--- src/rtl/vga_timing_gen.sv ---
// Parametrised VGA raster timing generator: pixel/line counters with registered sync, de and end flags.
// Optional frame counter output is enabled by defining VGA_TIMING_FRAME_CNT_EN.
module vga_timing_gen #(
  parameter int H_VISIBLE  = 640,
  parameter int H_FRONT    = 16,
  parameter int H_SYNC     = 96,
  parameter int H_BACK     = 48,
  parameter int V_VISIBLE  = 480,
  parameter int V_FRONT    = 10,
  parameter int V_SYNC     = 2,
  parameter int V_BACK     = 33,
  parameter bit H_SYNC_POL = 1'b0,
  parameter bit V_SYNC_POL = 1'b0,
  parameter int CW         = 10
) (
  input  logic          clk,
  input  logic          arst_n,
  input  logic          en,
  output logic [CW-1:0] h_count,
  output logic [CW-1:0] v_count,
  output logic          hsync,
  output logic          vsync,
  output logic          de,
  output logic          line_end,
  output logic          frame_end
`ifdef VGA_TIMING_FRAME_CNT_EN
  ,
  output logic [15:0]   frame_cnt
`endif
);

  localparam int H_TOTAL = H_VISIBLE + H_FRONT + H_SYNC + H_BACK;
  localparam int V_TOTAL = V_VISIBLE + V_FRONT + V_SYNC + V_BACK;

  if ((H_VISIBLE < 1) || (H_FRONT < 1) || (H_SYNC < 1) || (H_BACK < 1)) begin : g_bad_h_span
    $error("vga_timing_gen: every horizontal span must be at least 1");
  end
  if ((V_VISIBLE < 1) || (V_FRONT < 1) || (V_SYNC < 1) || (V_BACK < 1)) begin : g_bad_v_span
    $error("vga_timing_gen: every vertical span must be at least 1");
  end
  if (longint'(H_TOTAL - 1) >= (longint'(1) << CW)) begin : g_bad_h_width
    $error("vga_timing_gen: H_TOTAL-1 does not fit in CW bits");
  end
  if (longint'(V_TOTAL - 1) >= (longint'(1) << CW)) begin : g_bad_v_width
    $error("vga_timing_gen: V_TOTAL-1 does not fit in CW bits");
  end

  // All boundaries are strictly below the totals, so they fit in CW bits.
  localparam logic [CW-1:0] H_LAST   = CW'(H_TOTAL - 1);
  localparam logic [CW-1:0] V_LAST   = CW'(V_TOTAL - 1);
  localparam logic [CW-1:0] H_VIS    = CW'(H_VISIBLE);
  localparam logic [CW-1:0] V_VIS    = CW'(V_VISIBLE);
  localparam logic [CW-1:0] HS_START = CW'(H_VISIBLE + H_FRONT);
  localparam logic [CW-1:0] HS_END   = CW'(H_VISIBLE + H_FRONT + H_SYNC);
  localparam logic [CW-1:0] VS_START = CW'(V_VISIBLE + V_FRONT);
  localparam logic [CW-1:0] VS_END   = CW'(V_VISIBLE + V_FRONT + V_SYNC);

  logic [CW-1:0] h_q, h_d;
  logic [CW-1:0] v_q, v_d;
  logic          hsync_q, hsync_d;
  logic          vsync_q, vsync_d;
  logic          de_q, de_d;
  logic          line_end_q, line_end_d;
  logic          frame_end_q, frame_end_d;
  logic          frame_wrap;

  always_comb begin
    h_d = h_q;
    v_d = v_q;
    if (h_q == H_LAST) begin
      h_d = '0;
      v_d = (v_q == V_LAST) ? '0 : v_q + 1'b1;
    end else begin
      h_d = h_q + 1'b1;
    end
  end

  assign frame_wrap = (h_q == H_LAST) && (v_q == V_LAST);

  // Decoding the next-state counters keeps every flag aligned with the counter it describes.
  always_comb begin
    hsync_d     = ((h_d >= HS_START) && (h_d < HS_END)) ? H_SYNC_POL : ~H_SYNC_POL;
    vsync_d     = ((v_d >= VS_START) && (v_d < VS_END)) ? V_SYNC_POL : ~V_SYNC_POL;
    de_d        = (h_d < H_VIS) && (v_d < V_VIS);
    line_end_d  = (h_d == H_LAST);
    frame_end_d = (h_d == H_LAST) && (v_d == V_LAST);
  end

  always_ff @(posedge clk or negedge arst_n) begin
    if (!arst_n) begin
      h_q         <= '0;
      v_q         <= '0;
      hsync_q     <= ~H_SYNC_POL;
      vsync_q     <= ~V_SYNC_POL;
      de_q        <= 1'b0;
      line_end_q  <= 1'b0;
      frame_end_q <= 1'b0;
    end else if (en) begin
      h_q         <= h_d;
      v_q         <= v_d;
      hsync_q     <= hsync_d;
      vsync_q     <= vsync_d;
      de_q        <= de_d;
      line_end_q  <= line_end_d;
      frame_end_q <= frame_end_d;
    end
  end

  assign h_count   = h_q;
  assign v_count   = v_q;
  assign hsync     = hsync_q;
  assign vsync     = vsync_q;
  assign de        = de_q;
  assign line_end  = line_end_q;
  assign frame_end = frame_end_q;

`ifdef VGA_TIMING_FRAME_CNT_EN
  logic [15:0] frame_cnt_q, frame_cnt_d;

  always_comb begin
    frame_cnt_d = frame_cnt_q;
    if (frame_wrap) begin
      frame_cnt_d = frame_cnt_q + 16'd1;
    end
  end

  always_ff @(posedge clk or negedge arst_n) begin
    if (!arst_n) begin
      frame_cnt_q <= 16'd0;
    end else if (en) begin
      frame_cnt_q <= frame_cnt_d;
    end
  end

  assign frame_cnt = frame_cnt_q;
`else
  logic unused_frame_wrap;
  assign unused_frame_wrap = frame_wrap;
`endif

endmodule

--- config.mk ---
export PLATFORM = asap7
export DESIGN_NAME = vga_timing_gen
export DESIGN_NICKNAME = d
export VERILOG_FILES = /design/src/rtl/vga_timing_gen.sv
export SDC_FILE = /design/constraint.sdc
export NUM_CORES = 1
export LEC_CHECK = 0
export BUFFER_PORTS_ARGS = -buffer_cell BUFx4_ASAP7_75t_R
export CAP_MARGIN = 20
export CORE_ASPECT_RATIO = 1.5
export CORE_MARGIN = 1.5
export CORE_UTILIZATION = 45
export CORNER = TC
export DETAILED_ROUTE_END_ITERATION = 6
export GPL_ROUTABILITY_DRIVEN = 0
export PLACE_DENSITY = 0.68
export RECOVER_POWER = 25
export SLEW_MARGIN = 15
export SYNTH_ARGS = -nofsm -noshare
export SYNTH_HDL_FRONTEND = slang
export SYNTH_SLANG_ARGS = --single-unit
--- constraint.sdc ---
# times in ps, capacitances in fF
create_clock -name clk -period 430 [get_ports clk]
set_input_delay 64.5 -clock clk [delete_from_list [all_inputs] [get_ports clk]]
set_output_delay 64.5 -clock clk [all_outputs]
set_load 1 [all_outputs]
--- asap7_excerpts/config.mk ---
# Excerpt of asap7/config.mk
# The design's config.mk overrides what is set with ?=.
export DONT_USE_CELLS          = *x1p*_ASAP7* *xp*_ASAP7*
export DONT_USE_CELLS          += SDF* ICG*
export PLACE_DENSITY ?= 0.60
export MIN_ROUTING_LAYER       ?= M2
export MIN_CLK_ROUTING_LAYER   ?= M4
export MAX_ROUTING_LAYER       ?= M7
--- asap7_excerpts/tech.lef ---
# Excerpt of asap7/lef/asap7_tech_1x_201209.lef
LAYER M1
  TYPE ROUTING ;
  DIRECTION VERTICAL ;
  PITCH 0.036 ;
  WIDTH 0.018 ;
END M1
LAYER M2
  TYPE ROUTING ;
  DIRECTION HORIZONTAL ;
  WIDTH 0.018 ;
  PITCH 0.045 0.036 ;
END M2
LAYER M3
  TYPE ROUTING ;
  DIRECTION VERTICAL ;
  PITCH 0.036 ;
  WIDTH 0.018 ;
END M3
LAYER M4
  TYPE ROUTING ;
  DIRECTION HORIZONTAL ;
  PITCH 0.048 ;
  WIDTH 0.024 ;
END M4
LAYER M5
  TYPE ROUTING ;
  DIRECTION VERTICAL ;
  PITCH 0.048 ;
  WIDTH 0.024 ;
END M5
LAYER M6
  TYPE ROUTING ;
  DIRECTION HORIZONTAL ;
  PITCH 0.064 ;
  WIDTH 0.032 ;
END M6
LAYER M7
  TYPE ROUTING ;
  DIRECTION VERTICAL ;
  PITCH 0.064 ;
  WIDTH 0.032 ;
  TYPE ROUTING ;
  DIRECTION VERTICAL ;
END M7
# Excerpt of asap7/lef/asap7sc7p5t_28_R_1x_220121a.lef
SITE asap7sc7p5t
  CLASS CORE ;
  SIZE 0.054 BY 0.270 ;
END asap7sc7p5t
--- asap7_excerpts/setRC.tcl ---
# Excerpt of asap7/setRC.tcl
# kohm/um and fF/um, for estimates until the routed wires are extracted.
set_layer_rc -layer M2 -resistance 4.62311E-02 -capacitance 1.84542E-01
set_layer_rc -layer M3 -resistance 3.63251E-02 -capacitance 1.53955E-01
set_layer_rc -layer M4 -resistance 2.03083E-02 -capacitance 1.89434E-01
set_layer_rc -layer M5 -resistance 1.93005E-02 -capacitance 1.71593E-01
set_layer_rc -layer M6 -resistance 1.18619E-02 -capacitance 1.76146E-01
set_layer_rc -layer M7 -resistance 1.25311E-02 -capacitance 1.47030E-01
set_wire_rc -signal -resistance 3.23151E-02 -capacitance 1.73323E-01
set_wire_rc -clock -resistance 5.13971E-02 -capacitance 1.44549E-01
--- asap7_excerpts/cells.lib ---
/* Parts of the Liberty data used for synthesis and timing (excerpt, values as in the source). It
   holds, for a selection of cell families, the type with the most total area after synthesis of the
   first run. Some cells of the worst setup path after synthesis of the first run are included.
   Delay tables are given for some arcs of that path, cut to the rows and columns near its slews and
   loads. Of an arc's conditions, only those that set its delay on the path are kept. Further tables
   are examples, with their first few index points only. All files have the units and conditions of
   the first. Other cells, attributes and tables are omitted. */
/* asap7/lib/NLDM/asap7sc7p5t_INVBUF_RVT_TT_nldm_220122.lib.gz */
library (asap7sc7p5t_INVBUF_RVT_TT_nldm_211120) {
  delay_model : table_lookup;
  capacitive_load_unit (1,ff);
  leakage_power_unit : "1pW";
  time_unit : "1ps";
  voltage_unit : "1V";
  nom_temperature : 25;
  nom_voltage : 0.7;
  operating_conditions (PVT_0P7V_25C) {
    process : 1;
    temperature : 25;
    voltage : 0.7;
  }
  lu_table_template (delay_template_7x7_x1) {
    variable_1 : input_net_transition;
    variable_2 : total_output_net_capacitance;
  }
  cell (BUFx6f_ASAP7_75t_R) {
    area : 0.1458;
    pin (Y) {
      direction : output;
      function : "A";
      timing () {
        related_pin : "A";
        timing_sense : positive_unate;
        timing_type : combinational;
        cell_fall (delay_template_7x7_x1) {
          index_1 ("10, 20");
          index_2 ("2.88, 5.76, 11.52");
          values ( \
            "17.6858, 19.9362, 23.7036", \
            "21.2604, 23.4789, 27.2467" \
          );
        }
      }
    }
    pin (A) {
      direction : input;
      capacitance : 1.20287;
    }
  }
  cell (INVx1_ASAP7_75t_R) {
    area : 0.04374;
    leakage_power () {
      value : 51.1588;
    }
    pin (Y) {
      direction : output;
      function : "!A";
    }
    pin (A) {
      direction : input;
      capacitance : 0.619928;
    }
  }
}
/* asap7/lib/NLDM/asap7sc7p5t_SEQ_RVT_TT_nldm_220123.lib */
library (asap7sc7p5t_SEQ_RVT_TT_nldm_220123) {
  lu_table_template (delay_template_7x7) {
    variable_1 : input_net_transition;
    variable_2 : total_output_net_capacitance;
  }
  power_lut_template (passive_power_template_7x1) {
    variable_1 : input_transition_time;
  }
  cell (DFFASRHQNx1_ASAP7_75t_R) {
    area : 0.37908;
    leakage_power () {
      value : 288.555;
    }
    pin (QN) {
      direction : output;
      function : "IQN";
      timing () {
        related_pin : "CLK";
        timing_sense : non_unate;
        timing_type : rising_edge;
        cell_fall (delay_template_7x7) {
          index_1 ("5, 10, 20");
          index_2 ("2.88, 5.76, 11.52");
          values ( \
            "67.2161, 80.6453, 102.26", \
            "68.9454, 82.3745, 103.994", \
            "72.3062, 85.7377, 107.359" \
          );
        }
      }
    }
    pin (CLK) {
      direction : input;
      capacitance : 0.462899;
      internal_power () {
        when : "(!D * !RESETN * !SETN * !QN)";
        rise_power (passive_power_template_7x1) {
          index_1 ("5, 10");
          values ( \
            "0.267014, 0.264108" \
          );
        }
      }
    }
    pin (D) {
      direction : input;
      capacitance : 0.561679;
    }
    pin (RESETN) {
      direction : input;
      capacitance : 0.73979;
    }
    pin (SETN) {
      direction : input;
      capacitance : 1.07945;
    }
    ff (IQN,IQNN) {
      clear : "!SETN";
      clocked_on : "CLK";
      next_state : "!D";
      preset : "!RESETN";
    }
  }
}
/* asap7/lib/NLDM/asap7sc7p5t_SIMPLE_RVT_TT_nldm_211120.lib.gz */
library (asap7sc7p5t_SIMPLE_RVT_TT_nldm_211120) {
  lu_table_template (delay_template_7x7_x1) {
    variable_1 : input_net_transition;
    variable_2 : total_output_net_capacitance;
  }
  power_lut_template (power_template_7x7_x1) {
    variable_1 : input_transition_time;
    variable_2 : total_output_net_capacitance;
  }
  cell (AND3x1_ASAP7_75t_R) {
    area : 0.08748;
    leakage_power () {
      value : 100.76;
    }
    pin (Y) {
      direction : output;
      function : "(A * B * C)";
    }
    pin (A) {
      direction : input;
      capacitance : 0.589755;
    }
    pin (B) {
      direction : input;
      capacitance : 0.553015;
    }
    pin (C) {
      direction : input;
      capacitance : 0.55229;
    }
  }
  cell (AND5x1_ASAP7_75t_R) {
    area : 0.11664;
    pin (Y) {
      direction : output;
      function : "(A * B * C * D * E)";
      timing () {
        related_pin : "D";
        timing_sense : positive_unate;
        timing_type : combinational;
        cell_rise (delay_template_7x7_x1) {
          index_1 ("10, 20");
          index_2 ("5.76, 11.52");
          values ( \
            "61.2407, 84.7712", \
            "63.0427, 86.5839" \
          );
        }
      }
    }
    pin (A) {
      direction : input;
      capacitance : 0.515454;
    }
    pin (B) {
      direction : input;
      capacitance : 0.467662;
    }
    pin (C) {
      direction : input;
      capacitance : 0.466734;
    }
    pin (D) {
      direction : input;
      capacitance : 0.468173;
    }
    pin (E) {
      direction : input;
      capacitance : 0.505024;
    }
  }
  cell (NOR2x1_ASAP7_75t_R) {
    area : 0.08748;
    leakage_power () {
      value : 82.0628;
    }
    pin (Y) {
      direction : output;
      function : "(!A * !B)";
      timing () {
        related_pin : "B";
        timing_sense : negative_unate;
        timing_type : combinational;
        cell_rise (delay_template_7x7_x1) {
          index_1 ("10, 20");
          index_2 ("0.72, 1.44");
          values ( \
            "9.71345, 12.7294", \
            "12.2779, 15.8252" \
          );
        }
      }
    }
    pin (A) {
      direction : input;
      capacitance : 1.00136;
    }
    pin (B) {
      direction : input;
      capacitance : 1.01718;
    }
  }
  cell (OR5x1_ASAP7_75t_R) {
    area : 0.11664;
    pin (Y) {
      direction : output;
      function : "(A) + (B) + (C) + (D) + (E)";
      timing () {
        related_pin : "D";
        timing_sense : positive_unate;
        timing_type : combinational;
        cell_fall (delay_template_7x7_x1) {
          index_1 ("40, 80");
          index_2 ("0.72, 1.44");
          values ( \
            "51.3961, 55.9351", \
            "56.8545, 61.5112" \
          );
        }
      }
    }
    pin (A) {
      direction : input;
      capacitance : 0.516661;
    }
    pin (B) {
      direction : input;
      capacitance : 0.469667;
    }
    pin (C) {
      direction : input;
      capacitance : 0.468006;
    }
    pin (D) {
      direction : input;
      capacitance : 0.468636;
    }
    pin (E) {
      direction : input;
      capacitance : 0.505944;
    }
  }
  cell (XNOR2x1_ASAP7_75t_R) {
    area : 0.17496;
    pin (Y) {
      direction : output;
      function : "(A * B) + (!A * !B)";
      timing () {
        related_pin : "B";
        timing_sense : positive_unate;
        timing_type : combinational;
        when : "A";
        cell_fall (delay_template_7x7_x1) {
          index_1 ("10, 20, 40, 80");
          index_2 ("1.44, 2.88");
          values ( \
            "21.5968, 26.0556", \
            "25.1206, 29.5674", \
            "30.9651, 35.5032", \
            "39.0664, 43.6352" \
          );
        }
      }
    }
    pin (A) {
      direction : input;
      capacitance : 1.51956;
    }
    pin (B) {
      direction : input;
      capacitance : 1.51635;
    }
  }
  cell (XNOR2x2_ASAP7_75t_R) {
    area : 0.16038;
    leakage_power () {
      value : 236.537;
    }
    pin (Y) {
      direction : output;
      function : "(A * B) + (!A * !B)";
      internal_power () {
        related_pin : "B";
        when : "!A";
        rise_power (power_template_7x7_x1) {
          index_1 ("5, 10");
          index_2 ("1.44, 2.88");
          values ( \
            "0.489691, 0.497529", \
            "0.485732, 0.493245" \
          );
        }
      }
    }
    pin (A) {
      direction : input;
      capacitance : 0.972655;
    }
    pin (B) {
      direction : input;
      capacitance : 0.940348;
    }
  }
}
Cells and area after synthesis of the first run, for the excerpt's cell types.
Cells by type: DFFASRHQNx1 (number 25, area of all instances 9.477 µm²); XNOR2x2 (number 12, area of all instances 1.925 µm²); AND3x1 (number 15, area of all instances 1.312 µm²); INVx1 (number 28, area of all instances 1.225 µm²); NOR2x1 (number 12, area of all instances 1.050 µm²); AND5x1 (number 6, area of all instances 0.700 µm²); OR5x1 (number 5, area of all instances 0.583 µm²); XNOR2x1 (number 1, area of all instances 0.175 µm²); BUFx6f (number 1, area of all instances 0.146 µm²); types not in the excerpt (23) (number 75, area of all instances 7.509 µm²); all cells (number 180, area of all instances 24.101 µm²).

Slew, load and delay along the worst setup path after synthesis of the first run. Ideal clock, no wire load.

Kind: register to register. Clock arrival at the launching flip-flop: 0.0 ps.

Arcs: DFFASRHQNx1 (pins CLK->QN, edge in and out rise->fall, input transition 0.0 ps, load 4.35 fF, arc delay 72.4 ps); OR5x1 (pins D->Y, edge in and out fall->fall, input transition 47.5 ps, load 1.20 fF, arc delay 55.5 ps); BUFx6f (pins A->Y, edge in and out fall->fall, input transition 20.0 ps, load 5.45 fF, arc delay 23.2 ps); OR4x2 (pins D->Y, edge in and out fall->fall, input transition 11.0 ps, load 5.06 fF, arc delay 57.0 ps); XNOR2x1 (pins B->Y, edge in and out fall->fall, input transition 30.2 ps, load 1.57 fF, arc delay 28.5 ps); NOR2x1 (pins B->Y, edge in and out fall->rise, input transition 18.1 ps, load 0.47 fF, arc delay 10.6 ps); AND5x1 (pins D->Y, edge in and out rise->rise, input transition 12.0 ps, load 0.46 fF, arc delay 40.0 ps); AO32x2 (pins A3->Y, edge in and out rise->rise, input transition 15.2 ps, load 0.56 fF, arc delay 27.6 ps).

Data arrival time: 314.7 ps. Data required time: 409.0 ps. Slack: 94.3 ps.

==> impl.org, run 1 <==
** Status
- Status :: finished clean

** Synth
- Sequential cell area fraction in the yosys report :: 39.3%
- Yosys warning total :: 1
- Primary FF master, synth :: DFFASRHQNx1_ASAP7_75t_R
- Fraction of registers with async set or reset after synthesis :: 100%
- Register bit total from synthesis :: 25
- Synth Area per Inst :: 0.134 um^2
- Number of instances in the synthesized netlist :: 180
- Distinct cell type count after synthesis :: 32
- Mapped cell area :: 24.1 um^2

** STA
- Across the routed clock network, the largest skew measured is 6.63 ps.
- In the post-route analysis, the smallest setup slack over all paths is 72.3 ps.
- Post-route minimum period :: 358 ps
- Fmax :: 2800 MHz
- Max-slew headroom :: 64.1%
- At the pin with the least slew margin, the transition time is 115 ps.
- Final worst-path cycle share :: 83.2%
- After routing, the total negative slack on setup checks comes to 0 ps.
- The final hold violation count came to 0.
- Setup violators final :: 0
- The max-slew violation count was 0.
- Setup repair after global routing left no endpoint under its margin.

** Cells and area
- After routing the design area is 29.5 um^2.
- Diode insertion count for antenna repair :: 0
- Count of nets after finishing :: 231
- Final non-filler cell total :: 291
- Relative to the synthesized area, the layout overhead comes to 22.4%.
- Post-Route Utilization :: 57.5%
- Of the cells placed in the final design, the portion with a size suffix greater than 1 is 30.0%.

** GRT
- The first global-routing pass estimated 821 um of wire.
- Remaining Overflow, GRT :: 0
- The via count of the first global-routing pass came to 1,656.
- Global routing used 6.06% of the available tracks across all layers.
- Maximum number of pins on one net before global-route repair :: 26

** Routing
- Via total after detailed routing :: 1,807
- Total wire length after detailed routing :: 511 um
- The detail route stage leaves a number of antenna-violating nets equal to 0.
- Using the TritonRoute via totals, the vias-per-cell ratio works out to 6.21.
- Dividing the detail-routed wire length by the instance count gives 1.76 um.
- The detailed router finished its first iteration with 30 violations.
- Before antenna repair, the detailed router went through 2 iterations.
- Post-route DRC violation count :: 0

** Critical path
- Worst Setup Path Type :: reg2reg
- Together, buffers and inverters on the worst path number 0.
- STA classifies the critical path startpoint as a flop.
- The signal on the critical path passes through OR5x1 -> OR4x2 -> XNOR2x1 -> NOR2x1 -> AND5x1 -> AO32x2.
- For flop-to-flop paths, the worst setup slack is 72 ps.
- Broken down by cell family, the worst path's largest delay share belongs to simple AND/OR/NAND/NOR gates.
- Critical-path cell with the highest stage delay :: DFFASRHQNx1_ASAP7_75t_R
- Maximum fanout along the worst path :: 8
- At the worst endpoint, the required time is 466 ps.
- Worst Path Arrival :: 394 ps
- Stage delay of the slowest cell on the critical path :: 87 ps
- STA classifies the critical path endpoint as a flop.

** Die
- The die is 8.98 um wide.
- The region available for standard cell placement spans 51.3 um^2.
- The die covers 107 um^2.
- Die H :: 12.0 um
- During I/O placement, the number of pins put on the boundary was 28.
- Site row count :: 32
- For this configuration, the core starts out at a cell density of 47.0%.

** Clock network
- Clock tree synthesis inserted a total of 3 buffers.
- Clk Tree Root Cell :: BUFx2_ASAP7_75t_R
- Counting along the longest clock path gives a buffer depth of 2.
- CTS clk-pin slew, worst paths :: 46 ps
- H-tree Lvls :: 1
- Gates resized, CTS repair :: 0
- In this run the post-CTS setup repair buffer count came out at 0.
- The number of hold buffers added after CTS was 0.
- Clk Latency, worst-skew pair :: 52 ps
- TritonCTS built the clock tree.
- Sinks on Clock Net :: 25

** Power
- Power density over cell area :: 8100 nW/um^2
- Static leakage :: 24.5 nW
- Across the VDD grid, the largest voltage drop is 1.41 mV.

** Placement
- Count of buffers from port buffering :: 27
- Once detailed placement completed, the half-perimeter wirelength came to 392 um.
- Instance count after placement with tap cells included :: 287
- Once placement finished, the instance area stood at 29.1 um^2.
- Pre-CTS setup slack :: 76.2 ps

** Run
- Maximum capacitance violations :: 0

** Worst hold path
- Class of the tightest hold or removal check :: in2async
==> layout by cell type, fill, tap and decap left out <==
cell type	netlist	layout
OA21x2_ASAP7_75t_R	5	5
AO32x1_ASAP7_75t_R	2	2
XNOR2x1_ASAP7_75t_R	1	1
BUFx2_ASAP7_75t_R	6	4
AO21x1_ASAP7_75t_R	9	9
OA211x2_ASAP7_75t_R	2	2
BUFx4_ASAP7_75t_R	0	26
AND5x1_ASAP7_75t_R	6	6
OR2x2_ASAP7_75t_R	1	1
NAND2x1_ASAP7_75t_R	7	7
AO221x1_ASAP7_75t_R	1	1
INVx2_ASAP7_75t_R	1	1
AO21x2_ASAP7_75t_R	1	1
OR5x1_ASAP7_75t_R	5	5
AO22x1_ASAP7_75t_R	1	1
NOR3x1_ASAP7_75t_R	2	2
NOR2x1_ASAP7_75t_R	12	12
TIEHIx1_ASAP7_75t_R	1	25
OR4x2_ASAP7_75t_R	1	1
AOI21x1_ASAP7_75t_R	1	1
OR3x1_ASAP7_75t_R	7	7
OAI21x1_ASAP7_75t_R	4	4
AO32x2_ASAP7_75t_R	1	1
OA22x2_ASAP7_75t_R	1	1
BUFx10_ASAP7_75t_R	0	1
DFFASRHQNx1_ASAP7_75t_R	25	25
XNOR2x2_ASAP7_75t_R	12	12
AND4x1_ASAP7_75t_R	8	8
OA31x2_ASAP7_75t_R	2	2
INVx1_ASAP7_75t_R	28	28
AND2x2_ASAP7_75t_R	10	10
AND3x1_ASAP7_75t_R	15	15
==> where the power goes <==
part           internal (mW)  switching, mW  total [mW]
Combinational         0.0563         0.0445       0.101
Clock                 0.0170         0.0208      0.0378
Sequential            0.0784         0.0219       0.100
Total                  0.152         0.0871       0.239
==> state kept, by name, summed over array words and instances (netlist names) <==
| signal | count |
|---|---|
| de | 1 |
| vsync | 1 |
| v_count | 10 |
| h_count | 10 |
| frame_end | 1 |
| hsync | 1 |
| line_end | 1 |
==> worst register-to-register path: stages, from the launching register on <==
cell	delay, ps
DFFASRHQNx1_ASAP7_75t_R	87
OR5x1_ASAP7_75t_R	80
OR4x2_ASAP7_75t_R	67
XNOR2x1_ASAP7_75t_R	31
NOR2x1_ASAP7_75t_R	12
AND5x1_ASAP7_75t_R	40
AO32x2_ASAP7_75t_R	28
==> synthesized netlist by cell type, types with 2 or more instances <==
master / n / area share, %
AND3x1_ASAP7_75t_R: 15 / 5.4
OR5x1_ASAP7_75t_R: 5 / 2.4
DFFASRHQNx1_ASAP7_75t_R: 25 / 39
OA211x2_ASAP7_75t_R: 2 / 0.97
AND4x1_ASAP7_75t_R: 8 / 3.4
OA31x2_ASAP7_75t_R: 2 / 1.8
INVx1_ASAP7_75t_R: 28 / 5.1
AO32x1_ASAP7_75t_R: 2 / 0.97
OAI21x1_ASAP7_75t_R: 4 / 1.9
AO21x1_ASAP7_75t_R: 9 / 3.3
AND2x2_ASAP7_75t_R: 10 / 3.6
NOR2x1_ASAP7_75t_R: 12 / 4.4
NOR3x1_ASAP7_75t_R: 2 / 1.3
BUFx2_ASAP7_75t_R: 6 / 1.8
XNOR2x2_ASAP7_75t_R: 12 / 8.0
OR3x1_ASAP7_75t_R: 7 / 2.5
NAND2x1_ASAP7_75t_R: 7 / 2.5
OA21x2_ASAP7_75t_R: 5 / 2.1
AND5x1_ASAP7_75t_R: 6 / 2.9
==> path summary, 6_finish.rpt <==
kind / startpoint / end / cells past startpoint
worst max-delay path: h_count[3]$_DFFE_PN0P_ / frame_end$_DFFE_PN0P_ / 6
worst min-delay path: arst_n / v_count[4]$_DFFE_PN0P_ / 1
worst max register to register: h_count[3]$_DFFE_PN0P_ / frame_end$_DFFE_PN0P_ / 6
worst min register to register: h_count[9]$_DFFE_PN0P_ / h_count[9]$_DFFE_PN0P_ / 1
max in group asynchronous: arst_n / vsync$_DFFE_PN1P_ / 1
min in group clk: en / v_count[7]$_DFFE_PN0P_ / 3
==> layout make-up <==
cell class | count | area [um^2]
clock buffers | 4 | 0.423
flip-flops and latches | 25 | 9.48
inverters | 29 | 1.28
well taps | 64 | 1.87
repair buffers | 27 | 2.73
multi-input cells | 117 | 12.6
fillers | 297 | 21.8
tie cells | 25 | 1.09
==> kinds of logic after synthesis <==
family	count (synthesis)	share of synthesized area, %
AO/OA/AOI/OAI	30	14.3
other	1	0.181
XOR/XNOR	13	8.71
buffers and inverters	37	8.11
AND/OR/NAND/NOR	74	29.4
flip-flops	25	39.3
==> through the flow <==
step	total power, mW	hold WS, ps
finish	0.239	19.6
global route	0.249	23.2
CTS	0.241	15.0
detailed placement	0.204	67.7
global placement	0.204	66.9
floorplan	0.172	37.8
==> layer usage <==
metal / global-route usage [%] / wire length (um) / up-vias
M3: 13.4 / 277 / 92
M1: - / - / 687
M6: 0 / 0 / 0
M5: 1.52 / 11 / 0
M4: 1.79 / 38 / 17
M2: 12.5 / 183 / 1011
M7: 0 / 0 / -
Note: power is estimated with default switching activity, not from simulation.
==> run 2, diff against run 1 <==
Settings changed: PLACE_DENSITY 0.68 to 0.7.
Clock period 430 ps to 290 ps, I/O delays scaled along.
==> run 2 against run 1 <==
Net effect: final cell count is 16% higher; combinational power increased by 130%; sequential power grew 32%; hold slack got worse by 1.5 ps; sequential share of layout area shrank 4.4 points; clock skew decreased by 2.0 ps; the run now ends with negative setup slack unresolved; global-route usage is 0.89 points higher; register-to-register slack got worse by 77 ps; critical endpoint is now de$_DFFE_PN0P_.
==> impl.org, run 2 (synthesis results as in run 1) <==
** STA
- The remaining max-slew budget at the tightest pin was 64.5% (+0.35 points).
- Final worst-path cycle share :: 102% (+18 points)
- Setup violators final :: 4 (+4)
- The top achievable clock speed was 3390 MHz (+21%).
- The final worst clock skew came to 4.59 ps (-2.04 ps).
- The max-slew violation count was 0 (unchanged).
- Endpoints failing hold :: 0 (unchanged)
- The post-route minimum period was 295 ps (-62.9 ps).
- The final worst slack is -4.76 ps (-77.1 ps).
- The setup total negative slack was -13.6 ps (-13.6 ps).
- Setup repair after global routing missed its margin :: yes
- The worst-margin pin slew is 114 ps (-1.10 ps).

** Critical path
- Critical-path cell with the highest stage delay :: DFFASRHQNx1_ASAP7_75t_R
- The longest individual stage delay on the worst path is 69 ps (-18 ps).
- Critical Path Sink Type :: flop
- Crit path launch type :: flop
- The cell depth of the worst flop-to-flop path came to 7 (+1).
- Sum of buffers and inverters on the critical path :: 1 (+1)
- Sequence of cells on the critical path :: BUFx3 -> AND4x1 -> AND5x1 -> AND4x1 -> OR3x1 -> AND5x1 -> AO21x2
- The critical-path maximum fanout came to 2 (-6).
- The critical path is of the reg2reg type.
- The data arrival time of the worst path came to 331 ps (-63 ps).
- Depth of the critical timing path with buffers and inverters included :: 7 (+1)
- Required arrival time at the worst endpoint :: 326 ps (-140 ps)
- Grouping stages by cell kind, the critical path spends the most delay in simple AND/OR/NAND/NOR gates.

** GRT
- Vias in the first global route :: 1,973 (+19%)
- The global-route wire length before repair is 930 um (+13%).
- Maximum number of pins on one net before global-route repair :: 26 (unchanged)
- Combined global-route utilization of all metal layers :: 6.95% (+0.89 points)
- Remaining Overflow, GRT :: 0 (unchanged)

** Die
- The initial cell density of the core came to 47.0% (unchanged).
- The x dimension of the die was 8.98 um (unchanged).
- Die H :: 12.0 um (unchanged)
- Io pins :: 28 (unchanged)
- The core area was 51.3 um^2 (unchanged).
- Overall die area :: 107 um^2 (unchanged)
- The placement row count came to 32 (unchanged).

** Routing
- Routed vias/inst :: 5.99 (-3.5%)
- Residual antenna-violating net count after detailed routing :: 0 (unchanged)
- Number of detailed-route iterations in the first pass :: 2 (unchanged)
- The overall via count from detail_route is 2,031 (+12%).
- The routed length per instance came to 1.72 um (-2.1%).
- The final wirelength is 583 um (+14%).
- DRC marker count from the first detailed-route iteration :: 18 (-40%)
- Post-route DRC violation count :: 0 (unchanged)

** Placement
- Count of buffers from port buffering :: 27 (unchanged)
- Post-DP Area :: 32.4 um^2 (+11%)
- The detailed placer's ending HPWL came to 458 um (+17%).
- Pre-CTS setup slack :: -2.89 ps (-79.1 ps)
- The total placed cells including tap cells came to 323 (+13%).

** Clock network
- Sinks on Clock Net :: 25 (unchanged)
- Clk Tree Root Cell :: BUFx2_ASAP7_75t_R
- Total clock buffers created by CTS :: 3 (unchanged)
- CTS clk-pin slew, worst paths :: 42 ps (-4 ps)
- Clk Latency, worst-skew pair :: 51 ps (about the same)
- Number of buffers between clock root and the deepest sink :: 2 (unchanged)
- H-tree Lvls :: 1 (unchanged)
- TritonCTS built the clock tree.

** Cells and area
- Leaving out fill and tap cells, the most frequent cell in the layout is BUFx3_ASAP7_75t_R.
- Total non-filler cell area in the finished layout :: 34.1 um^2 (+16%)
- Most frequent cells in the layout :: BUFx3_ASAP7_75t_R, INVx1_ASAP7_75t_R, BUFx4_ASAP7_75t_R, DFFASRHQNx1_ASAP7_75t_R, TIEHIx1_ASAP7_75t_R
- Count of filler cells inserted in the layout :: 304 (+2.4%)
- Syn-to-layout area delta :: 41.6%
- Count of nets after finishing :: 279 (+21%)
- The final cell count without fillers was 339 (+16%).
- Share of final-layout standard cells stronger than drive strength 1 :: 43.3% (+13 points)
- The number of diodes added for antenna fixing came to 0 (unchanged).

** Run
- Maximum capacitance violations :: 0 (unchanged)

** Power
- The worst-case vdd ir drop was 2.17 mV (+54%).
- The areal power density over the cells was 12,200 nW/um^2 (+50%).
- Static leakage :: 33.3 nW (+36%)
- Sum of internal, switching and leakage power :: 0.415 mW (+74%)

** Status
- Violations in the final reports :: negative setup slack
- Status :: finished with violations

** Worst hold path
- Class of the tightest hold or removal check :: in2async
## run 2: changes by cell type in the layout (fill, tap and decap cells not counted), sizes merged
cell,previous run,this run
BUF,31,79
## run 2: cell type report
class / instances / area (um^2) / share of cell area (%)
multi-input combinational: 117 / 13.0 / 38.0
timing repair buffer: 75 / 7.12 / 20.9
inverter: 29 / 1.30 / 3.80
tie: 25 / 1.09 / 3.21
clock buffer: 4 / 0.292 / 0.855
sequential: 25 / 9.48 / 27.8
tap: 64 / 1.87 / 5.47
## run 2: final timing paths
check,slack [ps],start,to
setup reg to reg,-5,v_count[1]$_DFFE_PN0P_,de$_DFFE_PN0P_
max in group asynchronous,214,arst_n,hsync$_DFFE_PN1P_
setup / recovery,-5,v_count[1]$_DFFE_PN0P_,de$_DFFE_PN0P_
min in group clk,25,en,h_count[0]$_DFFE_PN0P_
hold / removal,18,arst_n,v_count[7]$_DFFE_PN0P_
hold reg to reg,66,line_end$_DFFE_PN0P_,line_end$_DFFE_PN0P_
## run 2: power by group
group | total (mW) | switching (mW) | internal (mW)
clock | 0.0452 | 0.0311 | 0.0141
sequential | 0.132 | 0.0164 | 0.116
combinational | 0.237 | 0.0998 | 0.137
## run 2: metrics by stage
stage	util [%]	hold WS, ps
CTS	66.2	9.96
finish	66.5	18.1
global placement	63.2	57.5
detailed placement	63.2	57.8
floorplan	-	16.8
global route	66.5	19.1
## run 2: timing repair
action / 4_1_cts / 5_1_grt
setup buffers: 9 / 2
endpoints found under the setup margin: 5 / 7
gates resized for setup: 3 / 0
hold buffers: 1 / 0
pin swaps: 4 / 5
hold endpoints to repair: 23 / 0
## run 2: worst reg2reg max path, stage by stage, from the launching register on
cell,delay [ps]
DFFASRHQNx1_ASAP7_75t_R,69
BUFx3_ASAP7_75t_R,24
AND4x1_ASAP7_75t_R,33
AND5x1_ASAP7_75t_R,42
AND4x1_ASAP7_75t_R,35
OR3x1_ASAP7_75t_R,19
AND5x1_ASAP7_75t_R,41
AO21x2_ASAP7_75t_R,18
## run 2: routing by layer
layer  wire, um  track usage (%)  part of all wire [%]  vias up
M1            -                -                     -      784
M2          195             13.1                    33     1140
M3          341             17.0                    58       90
M4           31             1.25                   5.3       17
M5           15             1.80                   2.6        0
M6            0                0                     0        0
M7            0                0                     0        -
==> run 3, diff against run 2 <==
Settings changed: REMOVE_ABC_BUFFERS from default to 1.
==> run 3 against run 2 <==
Net effect: the flow still finishes with violations (negative setup slack); combinational power about the same; critical path depth is the same; hold slack lost 1.3 ps; largest cell class unchanged; largest power group unchanged.
==> impl.org, run 3 (synthesis results as in run 1) <==
** Status
- Status :: finished with violations
- The checks that failed: negative setup slack.

** Cells and area
- Relative to the synthesized area, the layout overhead comes to 43.1%.
- The share of post-route cells with drive strength above 1 came to 43.7% (+0.45 points).
- Count of nets after finishing :: 283 (+1.4%)
- The final standard cell utilization of the core is 67.2% (+0.74 points).
- Most frequent cells in the layout :: BUFx3_ASAP7_75t_R, INVx1_ASAP7_75t_R, BUFx4_ASAP7_75t_R, DFFASRHQNx1_ASAP7_75t_R, TIEHIx1_ASAP7_75t_R
- The number of diodes added for antenna fixing is 0 (unchanged).
- The library cell used most frequently in the layout, excluding fill and tap cells, is BUFx3_ASAP7_75t_R.
- Final non-filler cell total :: 343 (+1.2%)

** Die
- Die H :: 12.0 um (unchanged)
- The core area came to 51.3 um^2 (unchanged).
- Die width :: 8.98 um (unchanged)
- The placement row count was 32 (unchanged).
- Io pins :: 28 (unchanged)
- The overall die area is 107 um^2 (unchanged).
- Initial Util :: 47.0% (unchanged)

** Clock network
- Total clock buffers created by CTS :: 3 (unchanged)
- The total clock sinks is 25 (unchanged).
- The tree is rooted in a BUFx2_ASAP7_75t_R.
- Number of buffers between clock root and the deepest sink :: 2 (unchanged)
- The H-tree depth reported by CTS was 1 (unchanged).
- Clk Latency, worst-skew pair :: 51 ps (about the same)
- TritonCTS built the clock tree.
- The clock slew seen by the registers of the worst setup and hold paths was 44 ps (+2 ps).

** Critical path
- The startpoint identified for the worst register-to-register timing path is v_count[4]$_DFFE_PN0P_.
- The worst setup path is launched from a flop.
- FF-to-FF path depth :: 7 (unchanged)
- The critical path starts at v_count[4]$_DFFE_PN0P_.
- The critical-path maximum fanout came to 3 (+1).
- Worst Setup Path Type :: reg2reg
- Worst Path Arrival :: 327 ps (-5 ps)
- Required arrival time at the worst endpoint :: 325 ps (-2 ps)
- Register-to-register path setup slack :: -2 ps (+3 ps)
- Critical Path Sink Type :: flop
- Endpoint of the lowest-slack register-to-register path :: frame_end$_DFFE_PN0P_

** Placement
- The total placed cells including tap cells came to 331 (+2.5%).
- The detailed placer's ending HPWL is 444 um (-3.1%).
- The quantity of I/O buffers inserted on ports is 27 (unchanged).

** Power
- Power density over cell area :: 12,300 nW/um^2 (+1.5%)
- The worst-case vdd ir drop is 2.45 mV (+13%).
- The leakage power summed over all cells was 34.0 nW (+1.9%).
- The sequential fraction of design power is 30.5% (-1.4 points).
- The internal power is 0.278 mW (+4.0%).
- The final total power was 0.426 mW (+2.6%).
- The switching power is 0.147 mW (about the same).
- The switching power share of the total came to 34.6% (-0.89 points).
- The combinational share of power is 56.1% (-1.1 points).
- Part of the total power dissipated in the clock network :: 13.4% (+2.5 points)

** Routing
- The M4 wire length was 30 um (-3.2%).
- The overall via count from detail_route came to 2,031 (unchanged).
- The M3 wire length was 329 um (-3.5%).
- Routed vias/inst :: 5.92 (-1.2%)
- The number of DRC violations after detailed routing came to 0 (unchanged).
- The final wirelength is 563 um (-3.4%).
- The routed length per instance was 1.64 um (-4.6%).
- The violation count after the first detailed-route iteration is 12 (-6).
- M2 WL :: 185 um (-5.1%)
- The iteration count of the initial detailed-routing pass came to 2 (unchanged).
- The residual antenna-violating net count after detailed routing came to 0 (unchanged).

** STA
- The final worst slack was -1.99 ps (+2.77 ps).
- The max-slew violation count is 0 (unchanged).
- Post-route minimum period :: 292 ps (-2.77 ps)
- The top achievable clock speed is 3420 MHz (+0.95%).
- Setup violators final :: 2 (-2)
- Minimum hold slack :: 16.8 ps (-1.32 ps)
- Total negative slack :: -3.63 ps (+9.98 ps)
- Setup repair after global routing missed its margin :: yes
- The final hold violation count is 0 (unchanged).
- Slew @ Worst Pin :: 115 ps (+1.21 ps)
- The final worst clock skew came to 4.91 ps (+0.316 ps).
- Max-slew headroom :: 64.1% (-0.38 points)
- The final cycle utilization of the critical path came to 101% (-0.96 points).

** Worst hold path
- The tightest min-delay check is of the in2async type.

** GRT
- Remaining Overflow, GRT :: 0 (unchanged)
- The aggregate global-route resource usage is 6.78% (-0.17 points).
- The largest net degree at the start of global routing was 26 (unchanged).
- Global-route wire length before repair :: 917 um (-1.4%)
- The via count of the first global-routing pass is 1,958 (-0.76%).

** Run
- The reported max-cap violation count is 0 (unchanged).
-- run 3: cell types whose count changed in the layout (fill, tap and decap cells not counted) --
cell,delta
INVx2_ASAP7_75t_R,-1
BUFx6f_ASAP7_75t_R,-2
BUFx10_ASAP7_75t_R,+1
BUFx2_ASAP7_75t_R,-1
AND2x2_ASAP7_75t_R,-1
AND2x4_ASAP7_75t_R,+1
BUFx4f_ASAP7_75t_R,-1
INVx1_ASAP7_75t_R,+1
BUFx3_ASAP7_75t_R,+7
-- run 3: power by group through the flow --
stage	Combinational, mW	Sequential [mW]	Clock (mW)
floorplan	0.100	0.148	0
global placement	0.223	0.132	0
detailed placement	0.224	0.133	0
CTS	0.239	0.130	0.0582
global route	0.251	0.131	0.0612
finish	0.239	0.130	0.0569
-- run 3: repair_timing --
| item | CTS | global route |
|---|---|---|
| pin swaps | 10 | 4 |
| gates cloned | 0 | 0 |
| setup buffers | 4 | 3 |
| hold buffers | 1 | 0 |
| gates resized for setup | 3 | 2 |
| setup endpoints to repair | 8 | 4 |
| hold endpoints to repair | 23 | 0 |
-- run 3: worst max path at each step --
stage,endpoint
4_1_cts,frame_end$_DFFE_PN0P_
5_1_grt,frame_end$_DFFE_PN0P_
3_3_place_gp,de$_DFFE_PN0P_
2_1_floorplan,frame_end$_DFFE_PN0P_
6_report,frame_end$_DFFE_PN0P_
3_5_place_dp,de$_DFFE_PN0P_
-- run 3: metrics by stage --
stage | setup slack (ps) | instance area [um^2]
after detailed placement | -10.3 | 33.0
after global placement | -6.70 | 33.0
after CTS | -0.645 | 34.1
after floorplan | -50.2 | 24.5
after global routing | -8.33 | 34.5
final | -1.99 | 34.5
-- run 3: final cells by class --
class	instances	area (um^2)
Fill cell	316	16.8
Multi-Input combinational cell	117	13.0
Sequential cell	25	9.48
Timing Repair Buffer	79	7.32
Tap cell	64	1.87
Inverter	29	1.28
Tie cell	25	1.09
Clock buffer	4	0.423
-- run 3: critical path, stage by stage, from the launching register on --
cell	delay, ps
DFFASRHQNx1_ASAP7_75t_R	70
OR5x1_ASAP7_75t_R	61
BUFx3_ASAP7_75t_R	27
INVx1_ASAP7_75t_R	11
AND4x1_ASAP7_75t_R	30
AO221x1_ASAP7_75t_R	20
OA211x2_ASAP7_75t_R	27
AO32x2_ASAP7_75t_R	27
-- run 3: layer usage --
metal / part of all wire (%) / global-route usage (%) / up-vias
M7: 0 / 0 / -
M6: 0 / 0 / 0
M5: 3.2 / 1.72 / 0
M4: 5.3 / 1.37 / 21
M3: 58 / 16.7 / 91
M2: 33 / 12.5 / 1127
M1: - / - / 792
